===== src/rtl/fixed_point_abs_pipe.sv =====
// rtl/fixed_point_abs_pipe.sv - two-stage multi-lane fixed-point |x| with sign, MIN flag and saturation counter
module fixed_point_abs_pipe #(
   parameter int DATA_WIDTH = 16,
   parameter int LANES      = 4,
   parameter bit SAT_EN     = 1'b1,
   parameter int CNT_WIDTH  = 16
) (
   input  logic                        clk,
   input  logic                        rst_n,
   input  logic                        in_valid,
   output logic                        in_ready,
   input  logic [LANES*DATA_WIDTH-1:0] in_data,
   output logic                        out_valid,
   input  logic                        out_ready,
   output logic [LANES*DATA_WIDTH-1:0] out_abs,
   output logic [LANES-1:0]            out_sign,
   output logic [LANES-1:0]            out_sat,
   output logic [CNT_WIDTH-1:0]        sat_count,
   input  logic                        sat_count_clr
);

   localparam int W  = LANES * DATA_WIDTH;
   localparam int PW = $clog2(LANES + 1);
   localparam int SW = ((CNT_WIDTH > PW) ? CNT_WIDTH : PW) + 1;
   localparam logic [DATA_WIDTH-1:0] MIN_VAL = {1'b1, {(DATA_WIDTH-1){1'b0}}};
   localparam logic [DATA_WIDTH-1:0] MAX_VAL = {1'b0, {(DATA_WIDTH-1){1'b1}}};
   localparam logic [CNT_WIDTH-1:0]  CNT_MAX = '1;

   logic             s1_valid;
   logic [W-1:0]     s1_data;
   logic [LANES-1:0] s1_sign;
   logic             s2_valid;
   logic [W-1:0]     s2_abs;
   logic [LANES-1:0] s2_sign;
   logic [LANES-1:0] s2_sat;

   logic             s1_ready;
   logic             s2_ready;
   logic             in_fire;
   logic             s1_move;
   logic             out_fire;
   logic [LANES-1:0] in_sign;
   logic [W-1:0]     abs_next;
   logic [LANES-1:0] sat_next;
   logic [DATA_WIDTH-1:0] lane;
   logic [PW-1:0]    sat_pop;
   logic [SW-1:0]    cnt_sum;

   // Ready chain looks only at downstream state, never at in_valid.
   assign s2_ready = !s2_valid || out_ready;
   assign s1_ready = !s1_valid || s2_ready;
   assign in_ready = s1_ready;
   assign in_fire  = in_valid && s1_ready;
   assign s1_move  = s1_valid && s2_ready;
   assign out_fire = s2_valid && out_ready;

   always_comb begin
      in_sign = '0;
      for (int i = 0; i < LANES; i++) begin
         in_sign[i] = in_data[i*DATA_WIDTH + DATA_WIDTH - 1];
      end
   end

   always_comb begin
      abs_next = '0;
      sat_next = '0;
      lane     = '0;
      for (int i = 0; i < LANES; i++) begin
         lane = s1_data[i*DATA_WIDTH +: DATA_WIDTH];
         if (!s1_sign[i]) begin
            abs_next[i*DATA_WIDTH +: DATA_WIDTH] = lane;
         end else if (lane == MIN_VAL) begin
            sat_next[i] = 1'b1;
            abs_next[i*DATA_WIDTH +: DATA_WIDTH] = SAT_EN ? MAX_VAL : lane;
         end else begin
            abs_next[i*DATA_WIDTH +: DATA_WIDTH] = ~lane + 1'b1;
         end
      end
   end

   always_ff @(posedge clk or negedge rst_n) begin
      if (!rst_n) begin
         s1_valid <= 1'b0;
         s1_data  <= '0;
         s1_sign  <= '0;
      end else begin
         if (s1_ready) s1_valid <= in_valid;
         if (in_fire) begin
            s1_data <= in_data;
            s1_sign <= in_sign;
         end
      end
   end

   always_ff @(posedge clk or negedge rst_n) begin
      if (!rst_n) begin
         s2_valid <= 1'b0;
         s2_abs   <= '0;
         s2_sign  <= '0;
         s2_sat   <= '0;
      end else begin
         if (s2_ready) s2_valid <= s1_valid;
         if (s1_move) begin
            s2_abs  <= abs_next;
            s2_sign <= s1_sign;
            s2_sat  <= sat_next;
         end
      end
   end

   always_comb begin
      sat_pop = '0;
      for (int i = 0; i < LANES; i++) begin
         sat_pop = sat_pop + PW'(s2_sat[i]);
      end
   end

   assign cnt_sum = SW'(sat_count) + SW'(sat_pop);

   // Clear takes priority and discards the increment of the same cycle.
   always_ff @(posedge clk or negedge rst_n) begin
      if (!rst_n) begin
         sat_count <= '0;
      end else if (sat_count_clr) begin
         sat_count <= '0;
      end else if (out_fire) begin
         sat_count <= (cnt_sum > SW'(CNT_MAX)) ? CNT_MAX : cnt_sum[CNT_WIDTH-1:0];
      end
   end

   assign out_valid = s2_valid;
   assign out_abs   = s2_abs;
   assign out_sign  = s2_sign;
   assign out_sat   = s2_sat;

endmodule


===== config.mk =====
export PLATFORM = ihp-sg13g2
export DESIGN_NAME = fixed_point_abs_pipe
export DESIGN_NICKNAME = d
export VERILOG_FILES = /design/src/rtl/fixed_point_abs_pipe.sv
export SDC_FILE = /design/constraint.sdc
export NUM_CORES = 1
export LEC_CHECK = 0
export BUFFER_PORTS_ARGS = -buffer_cell sg13g2_buf_2
export CORE_ASPECT_RATIO = 1.5
export CORE_UTILIZATION = 55
export CTS_BUF_LIST = sg13g2_buf_8
export CTS_CLUSTER_SIZE = 6
export DETAILED_ROUTE_END_ITERATION = 8
export PLACE_DENSITY = 0.81
export SLEW_MARGIN = 0
export SYNTH_ARGS = -nofsm -noshare
export SYNTH_HDL_FRONTEND = slang
export SYNTH_SLANG_ARGS = --single-unit
export TNS_END_PERCENT = 20

===== constraint.sdc =====
create_clock -name clk -period 3.8 [get_ports clk]
set_input_delay 0.19 -clock clk [delete_from_list [all_inputs] [get_ports clk]]
set_output_delay 0.19 -clock clk [all_outputs]
set_load 0.01 [all_outputs]

Word level (Yosys, flattened, before mapping)
Cells that the tools add are included.
{ "word_totals": {"output_inout_bits": 90, "register_bits": 158, "input_bits": 69, "elab_cells": 52, "memories": 0, "mem_bits_ro": 0, "latchBits": 0, "mem_bits_rw": 0} }
{ "op_classes": {"div": 0, "n_mul": 0, "mux": 19, "add_sub_neg": 8, "shift": 0, "n_reduce_logical": 8, "bitwise_logic": 4, "order_cmp": 1, "eq_ne": 4} }
{ "op_table": {"columns": ["op", "n"], "rows": [
  ["$mux 16", 11],
  ["$add 16x1->16 const B", 4],
  ["$eq 16x16->1 const B", 4],
  ["$not 16->16", 4],
  ["$add 16x3->17", 1],
  ["$gt 17x16->1 const B", 1],
  ["$mux 1", 8],
  ["$add 2x1->3", 1],
  ["$add 3x1->3", 1],
  ["$logic_and 1x1->1", 3],
  ["$add 1x1->2", 1],
  ["$logic_not 1->1", 2],
  ["$logic_or 1x1->1", 2],
  ["$reduce_bool 2->1", 1]
]} }

Logic depth before layout (Yosys ltp)
Gate-level depths: netlist (run 1).
{ "depth": {"word_depth": 8, "mapped_depth": 8, "depth_no_buf": 5} }

Worst setup path after synthesis (run 1)
OpenSTA, ideal clock, no wires.
{ "synth_path": {"path_type": "reg2reg", "from": "reg s1_data[32]", "to": "reg s2_abs[41], in the netlist out_abs[41]", "n_path_buf": 1, "required_time_ns": 3.671, "synth_period_minus_slack_ns": 1.415, "path_stages_with_launch": 7, "arrival_ns": 1.287, "setup_ns": 0.129, "path_slack_ns": 2.385, "path_cell_list": "dfrbpq_1 buf_16 nor4_2 nand4_1 nor4_2 o21ai_1 o21ai_1"} }
{ "synth_via": {"elab_chain_len": 4, "word_cells_on_any_way": 5, "cone_classes": "add/sub (1); eq/ne (1); mux (2); bitwise (1)"} }
{ "synth_rtl": {"columns": ["item", "line_no", "rtl"], "rows": [
  ["start: declaration", "30", "logic [W-1:0] s1_data;"],
  ["start signal: assignment", "89", "s1_data <= in_data;"],
  ["$not 16->16", "76", "abs_next[i*DATA_WIDTH +: DATA_WIDTH] = ~lane + 1'b1;"],
  ["$add 16x1->16", "76", null],
  ["$mux 16 (*)", "72", "end else if (lane == MIN_VAL) begin"],
  ["$mux 16 (*)", "70", "if (!s1_sign[i]) begin"],
  ["end signal: assignment", "104", "s2_abs <= abs_next;"],
  ["end: declaration", "33", "logic [W-1:0] s2_abs;"]
]} }
Every way passes the cells marked *; elsewhere a longest branch is shown, timed or not.
A chain may end at the register's enable or synchronous reset.

Final worst setup path (run 1)
{ "layout_path": {"from": "reg s1_data[48]", "to": "reg s2_abs[55], in the netlist out_abs[55]"} }
Same word-level chain as after synthesis.

==> flow_summary.toml, run 1 <==
[run_status]
status = "finished, violations left"
violations = "fanout limit"

[global_routing]
grt_use_metal2_pct = 24.7
overflow = 0
grt_pass1_vias = 5999
antenna_found_initial = 0
metal3_usage_pct = 14.7
grt_use_metal4_pct = 0
grt_pass1_wl_um = 40900
grt_usage_pct = 9.61
grt_max_degree = 17
busiest_layer = "Metal2"

[critical_path]
path_class = "register to register"
endpoint_kind = "register"
worstPathRequired_ns = 3.97
cpMaxStageDelayCell = "nand4_1"
r2r-end = "out_abs[55]$_DFFE_PN0P_"
crit_path_start_kind = "register"
r2r_start = "s1_data[48]$_DFFE_PN0P_"
path_cells = "nor4_1 > nand4_1 > nor3_1 > buf_1 > nor4_1 > nor3_1"
slowest_delay_ns = 0.40
rrSetupSlack_ns = 2.02
worst_ep_arrival_time_ns = 1.95
cp_max_fo = 8
crit_path_end = "out_abs[55]$_DFFE_PN0P_"
cp-startpoint = "s1_data[48]$_DFFE_PN0P_"
r2r_cells = 6

[drt]
drtAntennaViolNets = 0
vias_per_cell = 6.03
drt_iter0_drc = 361
vias = 5968
routed_wl_um = 26500
drc = 0
firstDrtPassIters = 4
wire_per_inst_um = 26.8

[logic_synthesis]
yosysTopAreaCellShare_pct = 53.8
syn_inst = 763
syn_area_um2 = 13700
ys_ff_latch = 150
synthFlopType = "dfrbpq_1"
ys_types = 35
yosys.area.top_type = "dfrbpq_1"
synthTopCellsByArea = "dfrbpq_1 54%, mux2_1 9.3%, o21ai_1 7.2%, buf_1 3.0%, nand2_1 2.8%"
synth_most_common_cell = "dfrbpq_1"
synth-seq-area-share_pct = 53.8
ys_warn_count = 1
ys_top_cells_by_count = "150 x dfrbpq_1, 109 x o21ai_1, 70 x mux2_1, 59 x inv_1, 56 x buf_1"
syn_avg_cell_area_um2 = 17.9

[timing]
setup_viol = 0
fmax_mhz = 562
finalSetupTns_ns = 0
tightest_slew_ns = 0.461
drv_fanout = 1
drv_slew = 0
fin_crit_ns = 1.78
rsz0062_at_grt = "false"
finalHoldViolCount = 0
maxSlewHeadroom_pct = 81.6
post-route-period-util_pct = 46.8
skew_ns = 0.00833

[clock_network]
clkTransAtPathRegs_ns = 0.03
cts_setup_buffers = 0
cts_buffers = 49
hold_buffers = 0
post_cts_resized = 0
clock_sinks = 150
cts_tree = "done"
cts_buffer_depth = 3
worstSkewPairLatency_ns = 0.30
htreeDepth = 5
root_buffer = "buf_8"

[job]
cap_violations = 0

[placed_design]
gp_congestion = 0.555
port_buffers = 154
dpl-instance-area_um2 = 15100
hpwl_um = 20600

[floorplan]
rows = 50
io_pins = 159
core_area_um2 = 24200
die-area_um2 = 37300
die_h_um = 228
die_w_um = 164
start_util_pct = 56.4
nWellTaps = 0

[layout]
syn2layout_area_growth_pct = 19.4
final_cell_area_um2 = 16300
layout-drive-gt1-share_pct = 21.3
fillers = 1151
antenna_cells = 0
nets = 1050

[pwr]
power.density_nw_per_um2 = 290
irDropWorstVdd_v = 0.00376
leakage_nw = 606

[worst_hold_path]
hold_start = "sat_count_clr"
worst_hold_path_type = "input pin to register"
## metrics by stage
step	setup WS (ns)	cells	power, mW	hold slack (ns)	utilization, %
floorplan	2.38	766	2.99	0.283	-
global placement	2.13	930	3.27	0.271	62.3
detailed placement	2.07	930	3.29	0.275	62.3
CTS	2.06	989	4.74	0.0580	67.3
global route	1.86	989	4.89	0.0523	67.3
finish	2.02	989	4.72	0.0771	67.3
## cell usage in the layout (no fill, tap or decap), types with 21 or more instances in the layout
| master | synthesis | final |
|---|---|---|
| xnor2_1 | 22 | 22 |
| inv_1 | 59 | 69 |
| nand3_1 | 22 | 22 |
| o21ai_1 | 109 | 109 |
| buf_1 | 56 | 69 |
| buf_8 | 1 | 49 |
| a21oi_1 | 21 | 21 |
| nand2_1 | 52 | 52 |
| nor3_1 | 32 | 32 |
| and2_1 | 23 | 23 |
| mux2_1 | 70 | 70 |
| nor2_1 | 32 | 32 |
| dfrbpq_1 | 150 | 150 |
| buf_2 | 1 | 154 |
## state kept, by name (all words and copies together) (netlist names)
name / cells
out_sign: 4
s1_valid: 1
out_abs: 60
out_valid: 1
s1_data: 64
sat_count: 16
out_sat: 4
## power breakdown
part | switching, mW | internal [mW]
sequential | 0.148 | 2.48
clock | 0.490 | 0.950
combinational | 0.336 | 0.315
total | 0.974 | 3.74
## metal layers
metal   wire length [um]  part of all wire (%)
Metal2             14100                    53
Metal3             11800                    44
Metal4               659                   2.5
Metal5                 0                     0
## worst min path at each step
stage	cells past startpoint	slack (ns)	end
detailed placement	2	0.27	out_abs[12]$_DFFE_PN0P_
CTS	2	0.06	sat_count[15]$_DFFE_PN0P_
finish	2	0.08	sat_count[11]$_DFFE_PN0P_
global placement	2	0.27	out_abs[13]$_DFFE_PN0P_
global route	2	0.05	s1_data[58]$_DFFE_PN0P_
floorplan	1	0.28	out_valid$_DFFE_PN0P_
## final cells by class
type                            count  area (um^2)  share of cell area [%]
Clock buffer                       49         1160                    7.09
Clock inverter                     10         54.4                   0.334
Sequential cell                   150         7350                    45.1
Multi-Input combinational cell    494         5490                    33.7
Timing Repair Buffer              223         1900                    11.6
Tie cell                            4         29.0                   0.178
Inverter                           59          321                    1.97
## cell families (layout without fill, tap and decap cells)
family	after synthesis	count (layout)	share of synthesized area, %
xor+xnor	36	36	3.83
other cells	1	4	0.0532
simple gates	219	219	14.7
flops	150	150	53.8
mux	72	72	9.60
buf+inv	118	341	5.90
compound gates	167	167	12.1
## worst max-delay path, delay by kind of cell (launching register included)
| kind | cells | cell delay [ns] |
|---|---|---|
| buf+inv | 1 | 0.22 |
| flops | 1 | 0.22 |
| simple gates | 5 | 1.21 |
No activity file was read; power rests on OpenSTA's default activity.
==> run 2, diff against run 1 <==
CORE_UTILIZATION = 51   (was 55)
PLACE_DENSITY = 0.79   (was 0.81)
clock period = 1.6 ns   (was 3.8 ns; I/O delays follow)
==> flow_summary.toml, run 2 (synthesis gave the netlist of run 1 again) <==
[floorplan]
die_h_um = 235
die_w_um = 169
core_area_um2 = 26100
io_pins = 159
start_util_pct = 52.2
nWellTaps = 0
rows = 52
die-area_um2 = 39700

[timing]
finalHoldViolCount = 0
fin_crit_ns = 1.47
skew_ns = 0.00617
drv_slew = 0
drv_fanout = 1
rsz0062_at_grt = "false"
maxSlewHeadroom_pct = 83.0
fmax_mhz = 679
tightest_slew_ns = 0.425
fin_hold_ws_ns = 0.0331
post-route-period-util_pct = 92.0
setup_viol = 0
finalSetupTns_ns = 0

[clock_network]
cts_buffers = 49
cts_setup_buffers = 0
cts_tree = "done"
clock_sinks = 150
htreeDepth = 5
root_buffer = "buf_8"
cts_buffer_depth = 3
clkTransAtPathRegs_ns = 0.03
worstSkewPairLatency_ns = 0.30

[drt]
routed_wl_um = 28300
drc = 0
firstDrtPassIters = 4
wire_per_inst_um = 26.1
vias = 6440
drtAntennaViolNets = 0
vias_per_cell = 5.96
drt_iter0_drc = 363

[worst_hold_path]
worst_hold_path_type = "input pin to register"
holdPathStages = 3

[critical_path]
worstPathRequired_ns = 1.77
r2r_cells = 6
cp_max_fo = 8
path_class = "register to register"
worst_ep_arrival_time_ns = 1.64
endpoint_kind = "register"
crit_path_start_kind = "register"

[layout]
layout_common_cells = "160 x buf_2, 150 x dfrbpq_1, 109 x o21ai_1"
final_common_cell = "buf_2"
layout-drive-gt1-share_pct = 20.7
antenna_cells = 0
nets = 1142
top_register = "s1_data"
syn2layout_area_growth_pct = 29.4
largest_reg_flops = 64
fin_cells = 1081
seq_area_um2 = 7350
fillers = 1179
multi_input_area_um2 = 5490

[placed_design]
hpwl_um = 20800
dp.cells = 956
port_buffers = 154
gp_congestion = 0.520

[global_routing]
grt_pass1_vias = 6482
antenna_found_initial = 0
overflow = 0
grt_max_degree = 17
grt_pass1_wl_um = 44400
grt_usage_pct = 9.72

[job]
cap_violations = 0

[run_status]
violations = "fanout limit"
status = "finished, violations left"

[pwr]
leakage_nw = 677
irDropWorstVdd_v = 0.00904
power.density_nw_per_um2 = 642
[run 2: changes by cell type in the layout (fill, tap and decap cells not counted), sizes merged]
cell	delta
buf	+26
dlygate4sd3	+66
[run 2: worst paths after layout]
check	start	end	slack, ns
max	s1_data[2]$_DFFE_PN0P_	out_abs[11]$_DFFE_PN0P_	0.13
min	out_ready	out_valid$_DFFE_PN0P_	0.03
max reg2reg	s1_data[2]$_DFFE_PN0P_	out_abs[11]$_DFFE_PN0P_	0.13
min reg2reg	out_abs[30]$_DFFE_PN0P_	out_abs[30]$_DFFE_PN0P_	0.28
max in group asynchronous	rst_n	s1_data[5]$_DFFE_PN0P_	1.03
min in group asynchronous	rst_n	s1_data[20]$_DFFE_PN0P_	0.17
[run 2: worst max-delay path, cell delays in order, from the launching register on]
cell and delay (ns):
dfrbpq_1 0.21, or4_1 0.25, or4_1 0.22, nor4_1 0.31
buf_2 0.21, nor3_1 0.05, o21ai_1 0.09
[run 2: where the power goes]
part	total (mW)	internal [mW]	switching, mW
logic	1.66	0.863	0.797
clock network	3.44	2.26	1.18
registers	6.25	5.89	0.362
total	11.3	9.01	2.34
[run 2: final cells by class]
type                    instances  area share [%]
inverters                      59            1.82
tie cells                       4           0.164
repair buffers                315            18.5
clock inverters                10           0.308
multi-input cells             494            31.1
clock buffers                  49            6.54
flip-flops and latches        150            41.6
[run 2: per-layer routing]
metal,track usage (%),routed length (um)
Metal5,0,0
Metal4,0.0115,888
Metal3,13.7,11600
Metal2,26.6,15800
[run 2: stage by stage]
stage	cell area [um^2]	setup slack (ns)	power (mW)	utilization, %
after CTS	17700	0.129	11.4	67.6
after detailed placement	15400	0.148	7.84	58.8
after floorplan	13700	0.185	7.10	-
final	17700	0.128	11.3	67.6
after global routing	17700	0.0171	11.8	67.6
after global placement	15400	0.213	7.80	58.8
[run 2: timing repair]
item,CTS,global route
hold endpoints to repair,71,0
hold buffers,66,0
gates resized for setup,0,0
==> run 3, diff against run 2 <==
ABC_AREA = 1   (was default)
PLACE_DENSITY = 0.8   (was 0.79)
==> flow_summary.toml, run 3 <==
[run_status]
status = "finished, violations left"
violations = "fanout limit, setup timing"

[timing]
post-route-period-util_pct = 123
setup_viol = 45
fmax_mhz = 509
drv_fanout = 1
maxSlewHeadroom_pct = 88.9
finalWorstSetupSlack_ns = -0.363
fin_crit_ns = 1.96
tightest_slew_ns = 0.278
rsz0062_at_grt = "true"
skew_ns = 0.00591
drv_slew = 0
finalHoldViolCount = 0

[pwr]
leakage_nw = 610
finalPower_mw = 12.3
power.density_nw_per_um2 = 690
power.share.combinational_pct = 19.3
power.share.switching_pct = 22.4
irDropWorstVdd_v = 0.00682
p_sw_mw = 2.76
p_int_mw = 9.56
pwr-share-clk_pct = 27.9
power.share.sequential_pct = 52.8

[drt]
dr_wl_metal4_um = 963
drtAntennaViolNets = 0
wirelength_metal2_um = 16200
wl_metal3_um = 11300
firstDrtPassIters = 5
wire_per_inst_um = 24.0
routed_wl_um = 28400
drc = 0
top_layer = "Metal4"
drt_iter0_drc = 421
vias_per_cell = 5.42
vias = 6407

[critical_path]
crit_path_start_kind = "register"
cpMaxStageDelayCell = "dfrbpq_2"
endpoint_kind = "register"
worstPathRequired_ns = 1.78
worst_ep_arrival_time_ns = 2.14
rrSetupSlack_ns = -0.36
crit_top_cell = "nand2_1"
cp_max_fo = 8
path_cells = "buf_1 > xnor2_1 > nand2_1 > nand2_1 > nor2_1 > a21oi_2 > nor2b_2 > nor2b_2 > nor3_2 > nand4_1 > nor3_2 > nand4_1 > nor3_2 > nand3_1 > buf_4 > nand2_1 > nand2_1 > nand2_1"
path_class = "register to register"
slowest_delay_ns = 0.19
cp_top_family = "simple AND/OR/NAND/NOR gates"
crit_buf_inv = 2

[layout]
syn2layout_area_growth_pct = 37.4
fin_cells = 1183
layout_common_cells = "165 x buf_2, 148 x dfrbpq_1, 144 x buf_1"
nets = 1244
top_register = "s1_data"
antenna_cells = 0
multi_input_area_um2 = 4790
final_common_cell = "buf_2"
seq_area_um2 = 7350
largest_reg_flops = 64
fillers = 1074
layout-drive-gt1-share_pct = 24.9

[clock_network]
cts_tree = "done"
htreeDepth = 5
cts_buffer_depth = 3
clkTransAtPathRegs_ns = 0.03
cts_buffers = 49
root_buffer = "buf_8"
worstSkewPairLatency_ns = 0.30
clock_sinks = 150

[floorplan]
die_h_um = 231
die_w_um = 165
nWellTaps = 0
core_area_um2 = 25100
io_pins = 159
rows = 51
die-area_um2 = 38100
start_util_pct = 51.8

[global_routing]
grt_pass1_wl_um = 44100
grt_pass1_vias = 6443
grt_usage_pct = 10.1
antenna_found_initial = 0
overflow = 0
grt_max_degree = 17

[logic_synthesis]
ys_types = 30
ys_ff_latch = 150
ys_top_cells_by_count = "150 x dfrbpq_1, 120 x inv_1, 74 x nand2_1, 73 x nor2_1, 67 x a21oi_1"
syn_avg_cell_area_um2 = 16.8
yosys.area.top_type = "dfrbpq_1"
synth-seq-area-share_pct = 56.5
synth_most_common_cell = "dfrbpq_1"
syn_area_um2 = 13000
ys_warn_count = 1
synthFlopType = "dfrbpq_1"
synthTopCellsByArea = "dfrbpq_1 57%, xnor2_1 5.1%, inv_1 5.0%, a21oi_1 4.7%, a22oi_1 4.7%"
syn_inst = 772
yosysTopAreaCellShare_pct = 56.5

[placed_design]
gp_congestion = 0.528
port_buffers = 154
post-place-ws_ns = -0.324
dp.cells = 1049
hpwl_um = 20000

[worst_hold_path]
worst_hold_path_type = "input pin to register"

[job]
cap_violations = 0
run 3: cell count changes in the layout (fill, tap and decap cells not counted), moves of 19 or more:
cell,change
o21ai_1,-87
xnor2_1,+24
buf_1,+62
mux2_1,-52
a21oi_1,+46
nand2_1,+19
nor3_1,-27
nand2_2,+36
and2_1,-22
inv_1,+59
nor2_1,+37
a22oi_1,+44
run 3: kinds of logic (layout without fill, tap and decap cells):
family                    Yosys count  in the layout  synth area share [%]
and+or+nand+nor                   236            236                  15.3
buffers and inverters             159            567                  7.73
AOI/OAI and AO/OA                 150            150                  11.4
DFF                               150            150                  56.5
xor gates and xnor gates           58             58                  6.48
muxes                              18             18                  2.51
other                               1              4                0.0558
run 3: final timing paths:
kind,startpoint,endpoint,cells past startpoint
max,out_sat[0]$_DFFE_PN0P_,sat_count[3]$_DFFE_PN0P_,18
min,in_valid,s1_valid$_DFFE_PN0P_,3
max reg2reg,out_sat[0]$_DFFE_PN0P_,sat_count[3]$_DFFE_PN0P_,18
min reg2reg,out_sign[1]$_DFFE_PN0P_,out_sign[1]$_DFFE_PN0P_,2
max in group asynchronous,rst_n,s1_data[49]$_DFFE_PN0P_,3
min in group asynchronous,rst_n,s1_data[23]$_DFFE_PN0P_,2
run 3: layout make-up:
cell class              count  area share [%]
clock buffers              49            6.47
clock inverters            10           0.305
inverters                 122            3.76
multi-input cells         462            26.8
flip-flops and latches    150            41.2
tie cells                   4           0.163
repair buffers            386            21.3
run 3: power groups by stage:
stage | clock, mW | combinational, mW | sequential [mW]
global placement | 0 | 2.16 | 6.50
global route | 3.64 | 2.63 | 6.58
CTS | 3.47 | 2.34 | 6.51
detailed placement | 0 | 2.21 | 6.53
finish | 3.44 | 2.38 | 6.50
floorplan | 0 | 1.03 | 6.59
run 3: what timing repair did:
item	4_1_cts	5_1_grt
setup buffers	6	5
endpoints found under the setup margin	76	80
endpoints found under the hold margin	65	0
pin swaps	1	4
hold buffers	65	0
gates resized for setup	14	14
run 3: tightest hold or removal path, stage by stage:
cell and delay [ns]:
buf_2 0.06, nand2_1 0.08, nand2_1 0.06
run 3: through the flow:
stage / utilization (%) / hold WS (ns) / cell area (um^2) / TNS (ns)
finish: 71.2 / 0.0181 / 17900 / -5.63
global route: 71.2 / 0.00432 / 17900 / -18.03
CTS: 70.8 / 0.00992 / 17800 / -4.28
detailed placement: 61.2 / 0.241 / 15300 / -8.69
global placement: 61.2 / 0.244 / 15300 / -6.15
floorplan: - / 0.154 / 13000 / -8.17
run 3: per-layer routing:
metal / vias up / track usage (%)
Metal5: - / 0
Metal4: 0 / 0.320
Metal3: 154 / 14.1
Metal2: 2833 / 26.9
Metal1: 3420 / -
